## src/rtl/bfp_denormalizer_pkg.sv

```systemverilog
// -----------------------------------------------------------------------------
// bfp_pkg -- shared constants and types for the block-floating-point
// denormalizer slice.
//
//   BFP_EXP_SIZE   : FP16 exponent width, also the block shared-exponent width
//   BFP_MANT_SIZE  : FP16 fraction width, also the block mantissa magnitude width
//   BFP_DATA_WIDTH : FP16 output word width
//   BFP_LANES      : mantissas per block (one 3x3 kernel window)
//   FP16_BIAS      : FP16 exponent bias
//   state_e        : denormalizer FSM state encoding
// -----------------------------------------------------------------------------
package bfp_pkg;

   localparam int unsigned BFP_EXP_SIZE   = 5;
   localparam int unsigned BFP_MANT_SIZE  = 10;
   localparam int unsigned BFP_DATA_WIDTH = 16;
   localparam int unsigned BFP_LANES      = 9;
   localparam int unsigned FP16_BIAS      = 15;

   typedef enum logic [0:0] {
      ST_IDLE = 1'b0,
      ST_EMIT = 1'b1
   } state_e;

endpackage

```

## src/rtl/bfp_denormalizer_lzc.sv

```systemverilog
// -----------------------------------------------------------------------------
// bfp_lzc -- combinational leading-zero counter for a block mantissa magnitude.
//
//   mag : MANT_SIZE-bit magnitude
//   lz  : number of zeros above the most significant set bit (0..MANT_SIZE-1);
//         an all-zero input returns MANT_SIZE, callers treat zero separately
// -----------------------------------------------------------------------------
module bfp_lzc
   import bfp_pkg::*;
#(
   parameter int unsigned MANT_SIZE = BFP_MANT_SIZE
) (
   input  logic [MANT_SIZE-1:0] mag,
   output logic [3:0]           lz
);

   logic found;

   always_comb begin
      lz    = 4'(MANT_SIZE);
      found = 1'b0;
      for (int unsigned i = 0; i < MANT_SIZE; i++) begin
         if (!found && mag[MANT_SIZE-1-i]) begin
            lz    = 4'(i);
            found = 1'b1;
         end
      end
   end

endmodule

```

## src/rtl/bfp_denormalizer.sv

```systemverilog
// -----------------------------------------------------------------------------
// bfp_denormalizer -- converts one block-floating-point block (shared exponent
// plus LANES sign-magnitude mantissas) into LANES FP16 words, one lane per
// output handshake.
//
//   clk, rst_n  : clock (rising edge) and synchronous active-low reset
//   in_valid    : a block is presented on in_exp / in_mant
//   in_ready    : block can be accepted (high only while idle)
//   in_exp      : block shared exponent E
//   in_mant     : LANES x (MANT_SIZE+1) words, lane i at [i*(MANT_SIZE+1) +: ..],
//                 MSB of each word is the sign, the rest is the magnitude m
//   out_valid   : out_data / out_lane / out_last hold a result
//   out_ready   : consumer accepts the current result
//   out_data    : FP16 result
//   out_lane    : lane index of out_data
//   out_last    : out_data is the final lane of the block
//
// Lane value is (-1)^s * m/2^MANT_SIZE * 2^(E-15). Results whose biased
// exponent would be <= 0 are flushed to signed zero, unless the macro
// BFP_DENORM_SUBNORMAL_EN is defined, in which case they become FP16
// subnormals.
// -----------------------------------------------------------------------------
module bfp_denormalizer
   import bfp_pkg::*;
#(
   parameter int unsigned EXP_SIZE   = BFP_EXP_SIZE,
   parameter int unsigned MANT_SIZE  = BFP_MANT_SIZE,
   parameter int unsigned DATA_WIDTH = BFP_DATA_WIDTH,
   parameter int unsigned LANES      = BFP_LANES
) (
   input  logic                             clk,
   input  logic                             rst_n,
   input  logic                             in_valid,
   output logic                             in_ready,
   input  logic [EXP_SIZE-1:0]              in_exp,
   input  logic [LANES*(MANT_SIZE+1)-1:0]   in_mant,
   output logic                             out_valid,
   input  logic                             out_ready,
   output logic [DATA_WIDTH-1:0]            out_data,
   output logic [3:0]                       out_lane,
   output logic                             out_last
);

   localparam int unsigned WORD_W    = MANT_SIZE + 1;
   localparam logic [3:0]  LAST_LANE = 4'(LANES - 1);

   state_e                    state_q, state_d;
   logic [3:0]                lane_q, lane_d;
   logic [EXP_SIZE-1:0]       exp_q, exp_d;
   logic [LANES*WORD_W-1:0]   mant_q, mant_d;
   logic                      out_valid_q, out_valid_d;
   logic [DATA_WIDTH-1:0]     out_data_q, out_data_d;
   logic                      out_last_q, out_last_d;

   logic                      accept;
   logic                      hs;
   logic                      is_last;
   logic [3:0]                nxt_lane;

   logic [EXP_SIZE-1:0]       src_exp;
   logic [WORD_W-1:0]         src_word;
   logic                      src_sign;
   logic [MANT_SIZE-1:0]      src_mag;
   logic [3:0]                lz;
   logic [4:0]                lz_p1;
   logic signed [EXP_SIZE+1:0] e_s;
   logic [EXP_SIZE-1:0]       exp_field;
   logic [MANT_SIZE-1:0]      frac_field;
   logic [DATA_WIDTH-1:0]     conv_data;

   assign in_ready = (state_q == ST_IDLE);
   assign accept   = in_valid && in_ready;
   assign hs       = out_valid_q && out_ready;
   assign is_last  = (lane_q == LAST_LANE);
   assign nxt_lane = is_last ? '0 : lane_q + 4'd1;

   // The single converter serves whichever lane gets registered next: lane 0
   // straight from the input port on accept (giving one-cycle latency), else
   // the following lane of the captured block.
   always_comb begin
      if (accept) begin
         src_exp  = in_exp;
         src_word = in_mant[WORD_W-1:0];
      end else begin
         src_exp  = exp_q;
         src_word = mant_q[nxt_lane*WORD_W +: WORD_W];
      end
   end

   assign src_sign = src_word[MANT_SIZE];
   assign src_mag  = src_word[MANT_SIZE-1:0];

   bfp_lzc #(
      .MANT_SIZE (MANT_SIZE)
   ) u_lzc (
      .mag (src_mag),
      .lz  (lz)
   );

   assign lz_p1 = {1'b0, lz} + 5'd1;

   // Biased exponent of the normalised result: E - lz - 1, kept signed and two
   // bits wider so that underflow shows up as a non-positive value.
   assign e_s = $signed({2'b00, src_exp})
              - $signed({{(EXP_SIZE-3){1'b0}}, lz_p1});

   always_comb begin
      exp_field  = '0;
      frac_field = '0;
      if (src_mag == '0) begin
         // signed zero: sign only
      end else if (!e_s[EXP_SIZE+1] && (e_s != '0)) begin
         exp_field  = e_s[EXP_SIZE-1:0];
         // shifting out the leading one leaves the hidden-bit fraction
         frac_field = src_mag << lz_p1;
      end else begin
`ifdef BFP_DENORM_SUBNORMAL_EN
         if (src_exp == '0) begin
            frac_field = src_mag >> 1;
         end else begin
            frac_field = src_mag << (src_exp - 1'b1);
         end
`endif
      end
      conv_data = {src_sign, exp_field, frac_field};
   end

   always_comb begin
      state_d     = state_q;
      lane_d      = lane_q;
      exp_d       = exp_q;
      mant_d      = mant_q;
      out_valid_d = out_valid_q;
      out_data_d  = out_data_q;
      out_last_d  = out_last_q;
      case (state_q)
         ST_IDLE: begin
            if (in_valid) begin
               state_d     = ST_EMIT;
               exp_d       = in_exp;
               mant_d      = in_mant;
               lane_d      = '0;
               out_valid_d = 1'b1;
               out_data_d  = conv_data;
               out_last_d  = (LAST_LANE == 4'd0);
            end
         end
         ST_EMIT: begin
            if (hs) begin
               if (is_last) begin
                  state_d     = ST_IDLE;
                  out_valid_d = 1'b0;
               end else begin
                  lane_d      = nxt_lane;
                  out_data_d  = conv_data;
                  out_last_d  = (nxt_lane == LAST_LANE);
               end
            end
         end
         default: begin
            state_d = ST_IDLE;
         end
      endcase
   end

   always_ff @(posedge clk) begin
      if (!rst_n) begin
         state_q     <= ST_IDLE;
         lane_q      <= '0;
         exp_q       <= '0;
         mant_q      <= '0;
         out_valid_q <= 1'b0;
         out_data_q  <= '0;
         out_last_q  <= 1'b0;
      end else begin
         state_q     <= state_d;
         lane_q      <= lane_d;
         exp_q       <= exp_d;
         mant_q      <= mant_d;
         out_valid_q <= out_valid_d;
         out_data_q  <= out_data_d;
         out_last_q  <= out_last_d;
      end
   end

   assign out_valid = out_valid_q;
   assign out_data  = out_data_q;
   assign out_lane  = lane_q;
   assign out_last  = out_last_q;

endmodule

```

## config.mk

```make
export PLATFORM = asap7
export DESIGN_NAME = bfp_denormalizer
export DESIGN_NICKNAME = d
export VERILOG_FILES = /design/src/rtl/bfp_denormalizer_pkg.sv /design/src/rtl/bfp_denormalizer_lzc.sv /design/src/rtl/bfp_denormalizer.sv
export SDC_FILE = /design/constraint.sdc
export NUM_CORES = 1
export LEC_CHECK = 0
export ABC_AREA = 1
export BUFFER_PORTS_ARGS = -buffer_cell BUFx4_ASAP7_75t_R
export CORE_MARGIN = 0.5
export CORE_UTILIZATION = 63
export CORNER = TC
export CTS_CLUSTER_SIZE = 28
export DETAILED_ROUTE_END_ITERATION = 12
export PLACE_DENSITY = 0.89
export SLEW_MARGIN = 10
export SYNTH_ARGS = -nofsm -noshare
export SYNTH_HDL_FRONTEND = slang
export SYNTH_SLANG_ARGS = --single-unit
```

## constraint.sdc

```tcl
# times in ps, capacitances in fF
create_clock -name clk -period 1270 [get_ports clk]
set_input_delay 0 -clock clk [delete_from_list [all_inputs] [get_ports clk]]
set_output_delay 0 -clock clk [all_outputs]
set_load 1 [all_outputs]
```

==> run_results.csv, run 1 <==
group,metric,value,unit
floorplan,dieWidth,14.4,µm
timing,drv_slew,25,
cells_and_area,fillers,580,
place,gp_congestion,0.573,
timing,hold_viol_final,0,
critical_path,critPathRequiredTime,1332,ps
critical_path,arrival,979,ps
run_status,outcome,"finished with violations",
pwr,switching_share,31.0,%
place,dpl_cell_area,124,µm²
detailed_routing,top_layer,"M6",
pwr,vdd_drop_max,1.18,mV
detailed_routing,vias,10647,
critical_path,worst-path-max-fanout,16,
clocking,clock_path_buffers,2,
detailed_routing,antenna_left,0,
logic_synthesis,yosysMostFrequentCell,"NAND2x1",
pwr,p_per_area,2720,nW/µm²
place,dp.final_hpwl,1680,µm
pwr,p_switching,0.000132,W
timing,fin_skew,5.92,ps
run_status,violations,"slew limit",
floorplan,ioPinCount,131,
timing,grt_setup_unrepaired,"false",
detailed_routing,drc,0,
detailed_routing,wl_m3,1830,µm
grt,grt_max_degree,114,
timing,setup_tns,0,ps
timing,post-route-period-util,72.2,%
critical_path,crit_chain,"INVx1 > AOI21x1 > BUFx3 > NAND2x1 > NAND2x1 > INVx1 > OAI21x1 > OAI21x1 > NOR2x1 > NAND2x2 > NOR2x1 > NOR2x1 > NAND2x2 > XOR2x2 > FAx1 > INVx1 > XOR2x2 > NOR2x1 > OAI21x1 > NOR2x1 > AOI21x1 > NAND2x1 > AOI21x1",
grt,grt_pass1_wl,4420,µm
logic_synthesis,seq_area_frac_synth,32.6,%
detailed_routing,wl_m4,398,µm
logic_synthesis,netlist_top_cells_count,"NAND2x1 (129), DFFHQNx1 (126), NOR2x1 (95)",
floorplan,fp.dieH,14.4,µm
logic_synthesis,synthArstFlopShare,0,%
logic_synthesis,synth_ff_type,"DFFHQNx1",
logic_synthesis,synth_nets,1029,
critical_path,cpPeakStageDelay,126,ps
detailed_routing,routed_wl,3370,µm
pwr,power_frac_comb,31.9,%
logic_synthesis,yosys.area.top_type_share,32.6,%
grt,grtUsageTotal,16.7,%
critical_path,critPathKind,"reg -> reg",
logic_synthesis,yosysWarnings,1,
clocking,cts_tree,"built",
logic_synthesis,synthesis.area,113,µm²
pwr,leakagePower,145,nW
timing,setup_viol,0,
clocking,clk_latency,85,ps
detailed_routing,viasPerCell,7.21,
timing,period_needed,917,ps
grt,grt_overflow,0,
timing,slew_headroom,-2.31,%
floorplan,fp.dieArea,207,µm²
detailed_routing,wl_m2,990,µm
detailed_routing,drt_iter0_drc,237,
floorplan,coreArea,176,µm²
critical_path,endpoint_kind,"flip-flop",
pwr,p_int,0.000292,W
logic_synthesis,ys_top_cells_by_area,"DFFHQNx1 (33%), NAND2x1 (10%), AOI21x1 (7.4%), NOR2x1 (7.4%), OA21x2 (6.6%)",
job,maxCapViolations,0,
logic_synthesis,synthCells,920,
logic_synthesis,syn_avg_cell_area,0.123,µm²
critical_path,worst_path_most_repeated_cell,"NOR2x1",
cells_and_area,n_antenna_cell,0,
pwr,p_clk_share,35.7,%
detailed_routing,drt_pre_antenna_iters,5,
floorplan,start_util,63.9,%
clocking,htree_levels,4,
grt,grt_pass1_vias,9063,
clocking,cts_sinks,126,
cells_and_area,syn_to_final_growth,38.2,%
clocking,cts_setup_buffers,0,
logic_synthesis,yosys.area.top_type,"DFFHQNx1",
cells_and_area,layout-drive-gt1-share,51.9,%
cells_and_area,finalNetCount,1474,
logic_synthesis,ys_ff_latch,126,
timing,worstMarginPinSlew,327,ps
floorplan,num_rows,49,
critical_path,crit_path_start_kind,"flip-flop",
timing,fmax,1090,MHz
clocking,cts_made_buffers,17,
cells_and_area,fin_area,156,µm²
detailed_routing,wl_per_cell,2.28,µm
pwr,p_seq_share,32.4,%
clocking,clockRootBuffer,"BUFx4",
logic_synthesis,yosys.cell_types.count,37,
hold_path,hold_class,"in -> reg",
critical_path,cpMaxStageDelayCell,"DFFHQNx1",
clocking,clk_pin_slew,16,ps
place,port_buffers,129,
==> power by group through the flow <==
stage / clock [W] / sequential (W) / combinational [W]
CTS: 0.000149 / 0.000137 / 0.000124
detailed placement: 0 / 0.000140 / 0.000110
global route: 0.000154 / 0.000137 / 0.000140
finish: 0.000151 / 0.000137 / 0.000135
global placement: 0 / 0.000140 / 0.000110
floorplan: 0 / 0.000139 / 0.0000931
==> layer usage <==
metal | global-route usage [%] | vias to the layer above
M1 | - | 3925
M2 | 35.5 | 5557
M3 | 36.3 | 984
M4 | 5.46 | 179
M5 | 3.39 | 2
M6 | 0 | 0
M7 | 0 | -
==> area by class of cell <==
type,count,area (µm²),area share (%)
repair buffers,487,39.5,25.3
tie cells,1,0.0437,0.0281
clock buffers,25,5.63,3.61
inverters,96,4.48,2.87
multi-input cells,636,66.0,42.4
flip-flops and latches,126,36.7,23.6
clock inverters,7,0.656,0.421
well taps,98,2.86,1.83
==> worst max-delay path: cells and delay by family (launching register included) <==
kind | cells | cell delay, ps
flops | 1 | 126
simple gates | 10 | 198
buf+inv | 4 | 199
xor+xnor | 2 | 95
fa+ha+maj | 1 | 32
compound gates | 6 | 228
==> placed cells by master, fill, tap and decap left out, types with 5 or more instances in the layout <==
cell type and n:
AO22x1 11, AO21x1 35, AOI21x1 72, OAI21x1 60, OR3x1 5, NOR2x2 6
NOR2x1 95, BUFx4 130, AND3x1 17, BUFx3 5, BUFx2 352, OA21x2 73
INVx1 86, AND2x2 37, NAND2x1 129, BUFx10 17, DFFHQNx1 126, NAND2x2 6
NAND3x1 16, INVx3 6, XOR2x2 8, OA211x2 51
==> kinds of logic after synthesis <==
family / synth area share (%)
XOR/XNOR: 1.43
AND/OR/NAND/NOR: 26.2
flip-flops: 32.6
adder cells (fa/ha/maj): 0.181
AO/OA/AOI/OAI: 30.7
buffers and inverters: 8.88
other: 0.0388
==> final timing paths <==
check,end,startpoint,cells past startpoint,slack [ps]
worst max-delay path,out_data[5],out_lane[0],23,353
worst min-delay path,exp_q[3],rst_n,2,0.3
worst max register to register,out_data[5],out_lane[0],23,353
worst min register to register,out_data[5],out_data[5],3,70
==> stage by stage <==
stage | utilization, % | total power (W) | std cells | hold WS [ps] | setup WS (ps)
after floorplan | - | 0.000232 | 920 | 6.63 | 589
after global placement | 70.1 | 0.000250 | 1091 | 33.4 | 341
after global routing | 88.4 | 0.000431 | 1476 | 1.88 | 332
final | 88.4 | 0.000424 | 1476 | 0.350 | 353
after CTS | 83.2 | 0.000409 | 1351 | -45.9 | 396
after detailed placement | 70.3 | 0.000251 | 1093 | 33.7 | 407
==> timing repair <==
item | in CTS | in global routing
hold buffers | 226 | 125
gates resized for setup | 0 | 0
endpoints found under the hold margin | 107 | 68
==> sequential cells by signal, indices dropped and copies added (netlist names) <==
| signal | count |
|---|---|
| out_valid | 1 |
| exp_q | 5 |
| mant_q | 99 |
| out_last | 1 |
| out_lane | 4 |
| state_q | 1 |
| out_data | 15 |
(Power assumes the default switching activity.)
==> run 2, diff against run 1 <==
- ABC_AREA: 1 -> 0
- CORE_UTILIZATION: 63 -> 58
- PLACE_DENSITY: 0.89 -> 0.84
- clock period: 1270 -> 870 ps (I/O delays scaled with it)
==> run_results.csv, run 2 <==
group,metric,value,unit
logic_synthesis,synth_nets,886,
logic_synthesis,yosys.cell_types.count,38,
detailed_routing,vias,9664,
grt,grt_max_degree,151,
cells_and_area,finalNetCount,1283,
floorplan,dieWidth,14.3,µm
hold_path,hold_path_startpoint,"rst_n",
critical_path,worst-path-max-fanout,19,
cells_and_area,largest_reg_flops,99,
critical_path,r2r_start,"out_lane[1]",
timing,fin_skew,5.54,ps
critical_path,arrival,840,ps
critical_path,crit_buf_inv,0,
timing,period_needed,764,ps
cells_and_area,syn_to_final_growth,39.2,%
critical_path,crit_end,"out_data[6]",
critical_path,crit_path_start_kind,"flip-flop",
logic_synthesis,synthCells,777,
logic_synthesis,seq_area_frac_synth,35.8,%
cells_and_area,fillers,630,
critical_path,endpoint_kind,"flip-flop",
critical_path,critPathRequiredTime,946,ps
critical_path,cpMaxStageDelayCell,"DFFHQNx1",
cells_and_area,layout-drive-gt1-share,60.0,%
clocking,cts_sinks,126,
floorplan,fp.dieH,14.3,µm
detailed_routing,antenna_left,0,
cells_and_area,final_cell_mix,"BUFx2 (308), BUFx4 (130), DFFHQNx1 (126)",
critical_path,r2r_cells,16,
place,port_buffers,129,
timing,setup_tns,0,ps
clocking,clk_latency,85,ps
logic_synthesis,syn_avg_cell_area,0.132,µm²
timing,fmax,1310,MHz
clocking,cts_made_buffers,17,
timing,slew_headroom,29.2,%
detailed_routing,routed_wl,2880,µm
run_status,outcome,"completed",
grt,grt_pass1_wl,4080,µm
logic_synthesis,synth_ff_type,"DFFHQNx1",
logic_synthesis,synthArstFlopShare,0,%
clocking,cts_tree,"built",
hold_path,hold_class,"in -> reg",
critical_path,crit_chain,"NAND2x1 > OR3x1 > AOI21x1 > OAI21x1 > OAI22x1 > NAND3x1 > AO21x1 > AND2x2 > XNOR2x2 > FAx1 > NAND2x1 > MAJx2 > XNOR2x2 > OR2x2 > AO221x1 > AO32x1",
job,maxCapViolations,0,
detailed_routing,drc,0,
floorplan,ioPinCount,131,
logic_synthesis,yosysMostFrequentCell,"DFFHQNx1",
logic_synthesis,yosys.area.top_type_share,35.8,%
timing,drv_slew,0,
detailed_routing,drt_pre_antenna_iters,4,
place,gp_congestion,0.674,
pwr,leakagePower,132,nW
critical_path,crit_cells,16,
cells_and_area,fin_area,143,µm²
timing,setup_viol,0,
critical_path,critPathKind,"reg -> reg",
grt,grtUsageTotal,15.5,%
detailed_routing,drt_iter0_drc,247,
clocking,cts_resized,0,
pwr,p_per_area,3830,nW/µm²
timing,grt_setup_unrepaired,"false",
grt,grt_pass1_vias,8605,
pwr,vdd_drop_max,2.17,mV
floorplan,coreArea,175,µm²
floorplan,fp.dieArea,204,µm²
clocking,clk_pin_slew,15,ps
floorplan,start_util,58.6,%
critical_path,cpPeakStageDelay,113,ps
detailed_routing,wl_per_cell,2.24,µm
cells_and_area,regMostFlops,"mant_q",
clocking,clockRootBuffer,"BUFx4",
logic_synthesis,ys_ff_latch,126,
cells_and_area,final_common_cell,"BUFx2",
logic_synthesis,yosysWarnings,1,
grt,grt_overflow,0,
floorplan,num_rows,49,
cells_and_area,n_antenna_cell,0,
logic_synthesis,ys_top_cells_by_area,"DFFHQNx1 (36%), OA211x2 (11%), NAND2x1 (8.8%), AND2x2 (4.3%), BUFx2 (4.3%)",
timing,hold_viol_final,0,
critical_path,path_delay_family,"compound AO/OA/AOI/OAI gates",
timing,worstMarginPinSlew,226,ps
critical_path,timing.rr.end,"out_data[6]",
timing,post-route-period-util,87.8,%
logic_synthesis,synthesis.area,103,µm²
logic_synthesis,yosys.area.top_type,"DFFHQNx1",
clocking,htree_levels,4,
detailed_routing,viasPerCell,7.52,
critical_path,crit_start,"out_lane[1]",
clocking,clock_path_buffers,2,
place,dpl_cell_area,114,µm²
cells_and_area,utilization,81.6,%
critical_path,reg2reg_slack,106,ps
place,dp.final_hpwl,1700,µm
logic_synthesis,netlist_top_cells_count,"DFFHQNx1 (126), NAND2x1 (103), OA211x2 (100)",
-- run 2: cell types whose count changed in the layout (fill, tap and decap cells not counted), moves of 11 or more --
cell	change
AND2x2	+14
AO32x1	+33
OAI21x1	-47
NAND2x1	-26
BUFx2	-44
AOI22x1	+11
INVx1	-49
OR2x2	+20
OA21x2	-36
NAND3x1	-11
OA211x2	+49
AOI21x1	-63
NOR2x1	-76
-- run 2: final cells by class --
class	count	area [µm²]	share of cell area (%)
Clock buffer	25	4.71	3.30
Clock inverter	7	0.569	0.398
Inverter	39	1.74	1.22
Multi-Input combinational cell	547	59.2	41.5
Sequential cell	126	36.7	25.7
Tap cell	98	2.86	2.00
Tie cell	1	0.0437	0.0306
Timing Repair Buffer	442	36.9	25.8
-- run 2: how the worst min path moves through the flow --
stage	slack, ps	to	depth (start not counted)
after global placement	39	out_data[15]	3
final	5	exp_q[4]	2
after CTS	-45	mant_q[76]	2
after global routing	2	mant_q[61]	5
after detailed placement	40	out_data[15]	3
after floorplan	10	out_data[15]	2
-- run 2: what timing repair did --
action | CTS | global route
endpoints found under the setup margin | 0 | 0
setup buffers | 0 | 0
hold endpoints to repair | 108 | 42
hold buffers | 198 | 106
-- run 2: kinds of logic (layout without fill, tap and decap cells) --
group | count (synthesis) | after routing | share of synthesized area, %
and+or+nand+nor | 238 | 238 | 21.0
adders and majority gates | 3 | 3 | 0.455
other | 1 | 1 | 0.0426
buffers and inverters | 103 | 513 | 6.41
AOI/OAI and AO/OA | 297 | 297 | 34.9
DFF | 126 | 126 | 35.8
xor gates and xnor gates | 9 | 9 | 1.42
-- run 2: report_power, final --
group	switching [W]	leakage [nW]	total, W	internal [W]
Sequential	0.0000103	28.4	0.000202	0.000191
Clock	0.0000739	7.58	0.000188	0.000114
Combinational	0.0000694	95.7	0.000157	0.0000876
Total	0.000154	132	0.000546	0.000393
-- run 2: per-stage QoR --
step | hold WS, ps | total power [W] | instances | setup WS [ps]
floorplan | 10.0 | 0.000305 | 777 | 255
global placement | 38.5 | 0.000330 | 947 | 140
detailed placement | 39.8 | 0.000332 | 947 | 126
CTS | -45.0 | 0.000530 | 1177 | 119
global route | 1.64 | 0.000557 | 1285 | 90.7
finish | 5.04 | 0.000546 | 1285 | 106
-- run 2: metal layers --
metal / up-vias / track usage, % / part of all wire [%] / wire length (µm)
M7: - / 0 / 0 / 0
M5: 2 / 4.80 / 3.9 / 111
M4: 149 / 4.36 / 9.7 / 280
M2: 5098 / 30.6 / 31 / 885
M1: 3619 / - / - / -
M6: 0 / 0 / 0.070 / 2
M3: 796 / 34.8 / 55 / 1600
==> run 3, diff against run 2 <==
- GPL_TIMING_DRIVEN: unset -> 0
==> run_results.csv, run 3 (synthesis gave the netlist of run 2 again) <==
group,metric,value,unit
run_status,outcome,"completed",
clocking,cts_made_buffers,17,
detailed_routing,wl_per_cell,2.36,µm
timing,slew_headroom,59.9,%
critical_path,worst_path_most_repeated_cell,"XNOR2x2",
clocking,cts_setup_buffers,0,
critical_path,arrival,759,ps
pwr,p_per_area,3920,nW/µm²
detailed_routing,top_layer,"M6",
timing,post-route-period-util,78.5,%
floorplan,num_rows,49,
floorplan,fp.dieH,14.3,µm
detailed_routing,viasPerCell,7.66,
cells_and_area,finalNetCount,1345,
detailed_routing,antenna_left,0,
cells_and_area,final_common_cell,"BUFx2",
place,port_buffers,129,
timing,grt_setup_unrepaired,"false",
clocking,clk_pin_slew,16,ps
critical_path,worst-path-max-fanout,10,
hold_path,hold_class,"in -> reg",
floorplan,start_util,58.6,%
clocking,clockRootBuffer,"BUFx4",
detailed_routing,wl_m2,879,µm
floorplan,fp.dieArea,204,µm²
pwr,vdd_drop_max,1.88,mV
critical_path,critPathKind,"reg -> reg",
critical_path,crit_path_start_kind,"flip-flop",
job,maxCapViolations,0,
timing,drv_slew,0,
timing,setup_tns,0,ps
critical_path,r2r_cells,18,
timing,hold_viol_final,0,
detailed_routing,wl_m3,1750,µm
cells_and_area,final_cells,1347,
cells_and_area,layout-drive-gt1-share,62.0,%
clocking,clk_latency,85,ps
timing,fin_skew,5.80,ps
timing,setup_viol,0,
floorplan,dieWidth,14.3,µm
critical_path,cpPeakStageDelay,54,ps
detailed_routing,drt_pre_antenna_iters,4,
critical_path,critPathRequiredTime,946,ps
place,dp.final_hpwl,1980,µm
clocking,clock_path_buffers,2,
detailed_routing,wl_m4,411,µm
cells_and_area,syn_to_final_growth,43.7,%
pwr,leakagePower,138,nW
cells_and_area,final_cell_mix,"BUFx2 (373), BUFx4 (130), DFFHQNx1 (126)",
grt,grt_pass1_wl,4500,µm
timing,period_needed,683,ps
clocking,htree_levels,4,
grt,grt_pass1_vias,9205,
timing,fmax,1460,MHz
clocking,cts_sinks,126,
detailed_routing,drt_iter0_drc,301,
clocking,cts_resized,0,
floorplan,coreArea,175,µm²
clocking,postCtsHoldBufs,208,
critical_path,cpMaxStageDelayCell,"DFFHQNx1",
place,gp_congestion,0.667,
grt,grtUsageTotal,17.4,%
hold_path,hold_path_depth,5,
place,dpl_cell_area,119,µm²
detailed_routing,drc,0,
place,dp.cells,1004,
detailed_routing,vias,10321,
timing,worstMarginPinSlew,128,ps
cells_and_area,largest_reg_flops,99,
clocking,cts_tree,"built",
critical_path,crit_chain,"BUFx4f > NOR3x2 > XNOR2x1 > AOI21x1 > OAI21x1 > OAI22x1 > NOR3x1 > NAND3x1 > AND2x2 > XNOR2x2 > FAx1 > NAND2x1 > MAJx2 > XNOR2x2 > OR2x2 > AO221x1 > BUFx3 > AO32x1",
cells_and_area,n_antenna_cell,0,
grt,grt_overflow,0,
grt,grt_max_degree,17,
critical_path,path_delay_family,"simple AND/OR/NAND/NOR gates",
cells_and_area,regMostFlops,"mant_q",
critical_path,crit_buf_inv,2,
critical_path,crit_cells,18,
cells_and_area,utilization,84.2,%
critical_path,endpoint_kind,"flip-flop",
floorplan,ioPinCount,131,
cells_and_area,fin_area,147,µm²
detailed_routing,routed_wl,3180,µm
==> run 3: cell types whose count changed in the layout (fill, tap and decap cells not counted), sizes merged <==
cell,before,now
BUF,467,533
INV,46,42
==> run 3: area by class of cell <==
| cell class | instances | area (µm²) |
|---|---|---|
| clock buffers | 29 | 5.85 |
| repair buffers | 440 | 35.8 |
| inverters | 39 | 1.74 |
| fillers | 645 | 27.6 |
| tie cells | 1 | 0.0437 |
| well taps | 98 | 2.86 |
| clock inverters | 3 | 0.277 |
| flip-flops and latches | 126 | 36.7 |
| multi-input cells | 547 | 59.2 |
| plain buffers | 64 | 4.84 |
==> run 3: worst min-delay path, stage by stage <==
cell     delay (ps)
BUFx2            15
BUFx4            24
BUFx2            19
OA211x2          30
BUFx2            18
==> run 3: through the flow <==
| stage | hold slack (ps) | total power, W | setup slack, ps |
|---|---|---|---|
| 2_1_floorplan | 10.0 | 0.000305 | 255 |
| 3_3_place_gp | 38.1 | 0.000335 | 213 |
| 3_5_place_dp | 38.5 | 0.000337 | 203 |
| 4_1_cts | -43.9 | 0.000562 | 196 |
| 5_1_grt | 3.25 | 0.000587 | 165 |
| 6_report | 5.98 | 0.000578 | 187 |
==> run 3: worst paths after layout <==
path / slack [ps] / start / endpoint
worst min register to register: 63 / out_data[8] / out_data[8]
worst max-delay path: 187 / out_lane[0] / out_data[9]
worst min-delay path: 6 / in_mant[61] / mant_q[61]
worst max register to register: 187 / out_lane[0] / out_data[9]
==> run 3: report_power, final <==
part,switching (W),internal [W]
sequential,0.0000103,0.000191
clock,0.0000738,0.000140
combinational,0.0000727,0.0000897
==> run 3: routing by layer <==
metal | global-route usage [%] | vias up
M6 | 0 | 0
M4 | 4.36 | 188
M1 | - | 3743
M5 | 4.24 | 5
M7 | 0 | -
M2 | 34.4 | 5339
M3 | 40.3 | 1046
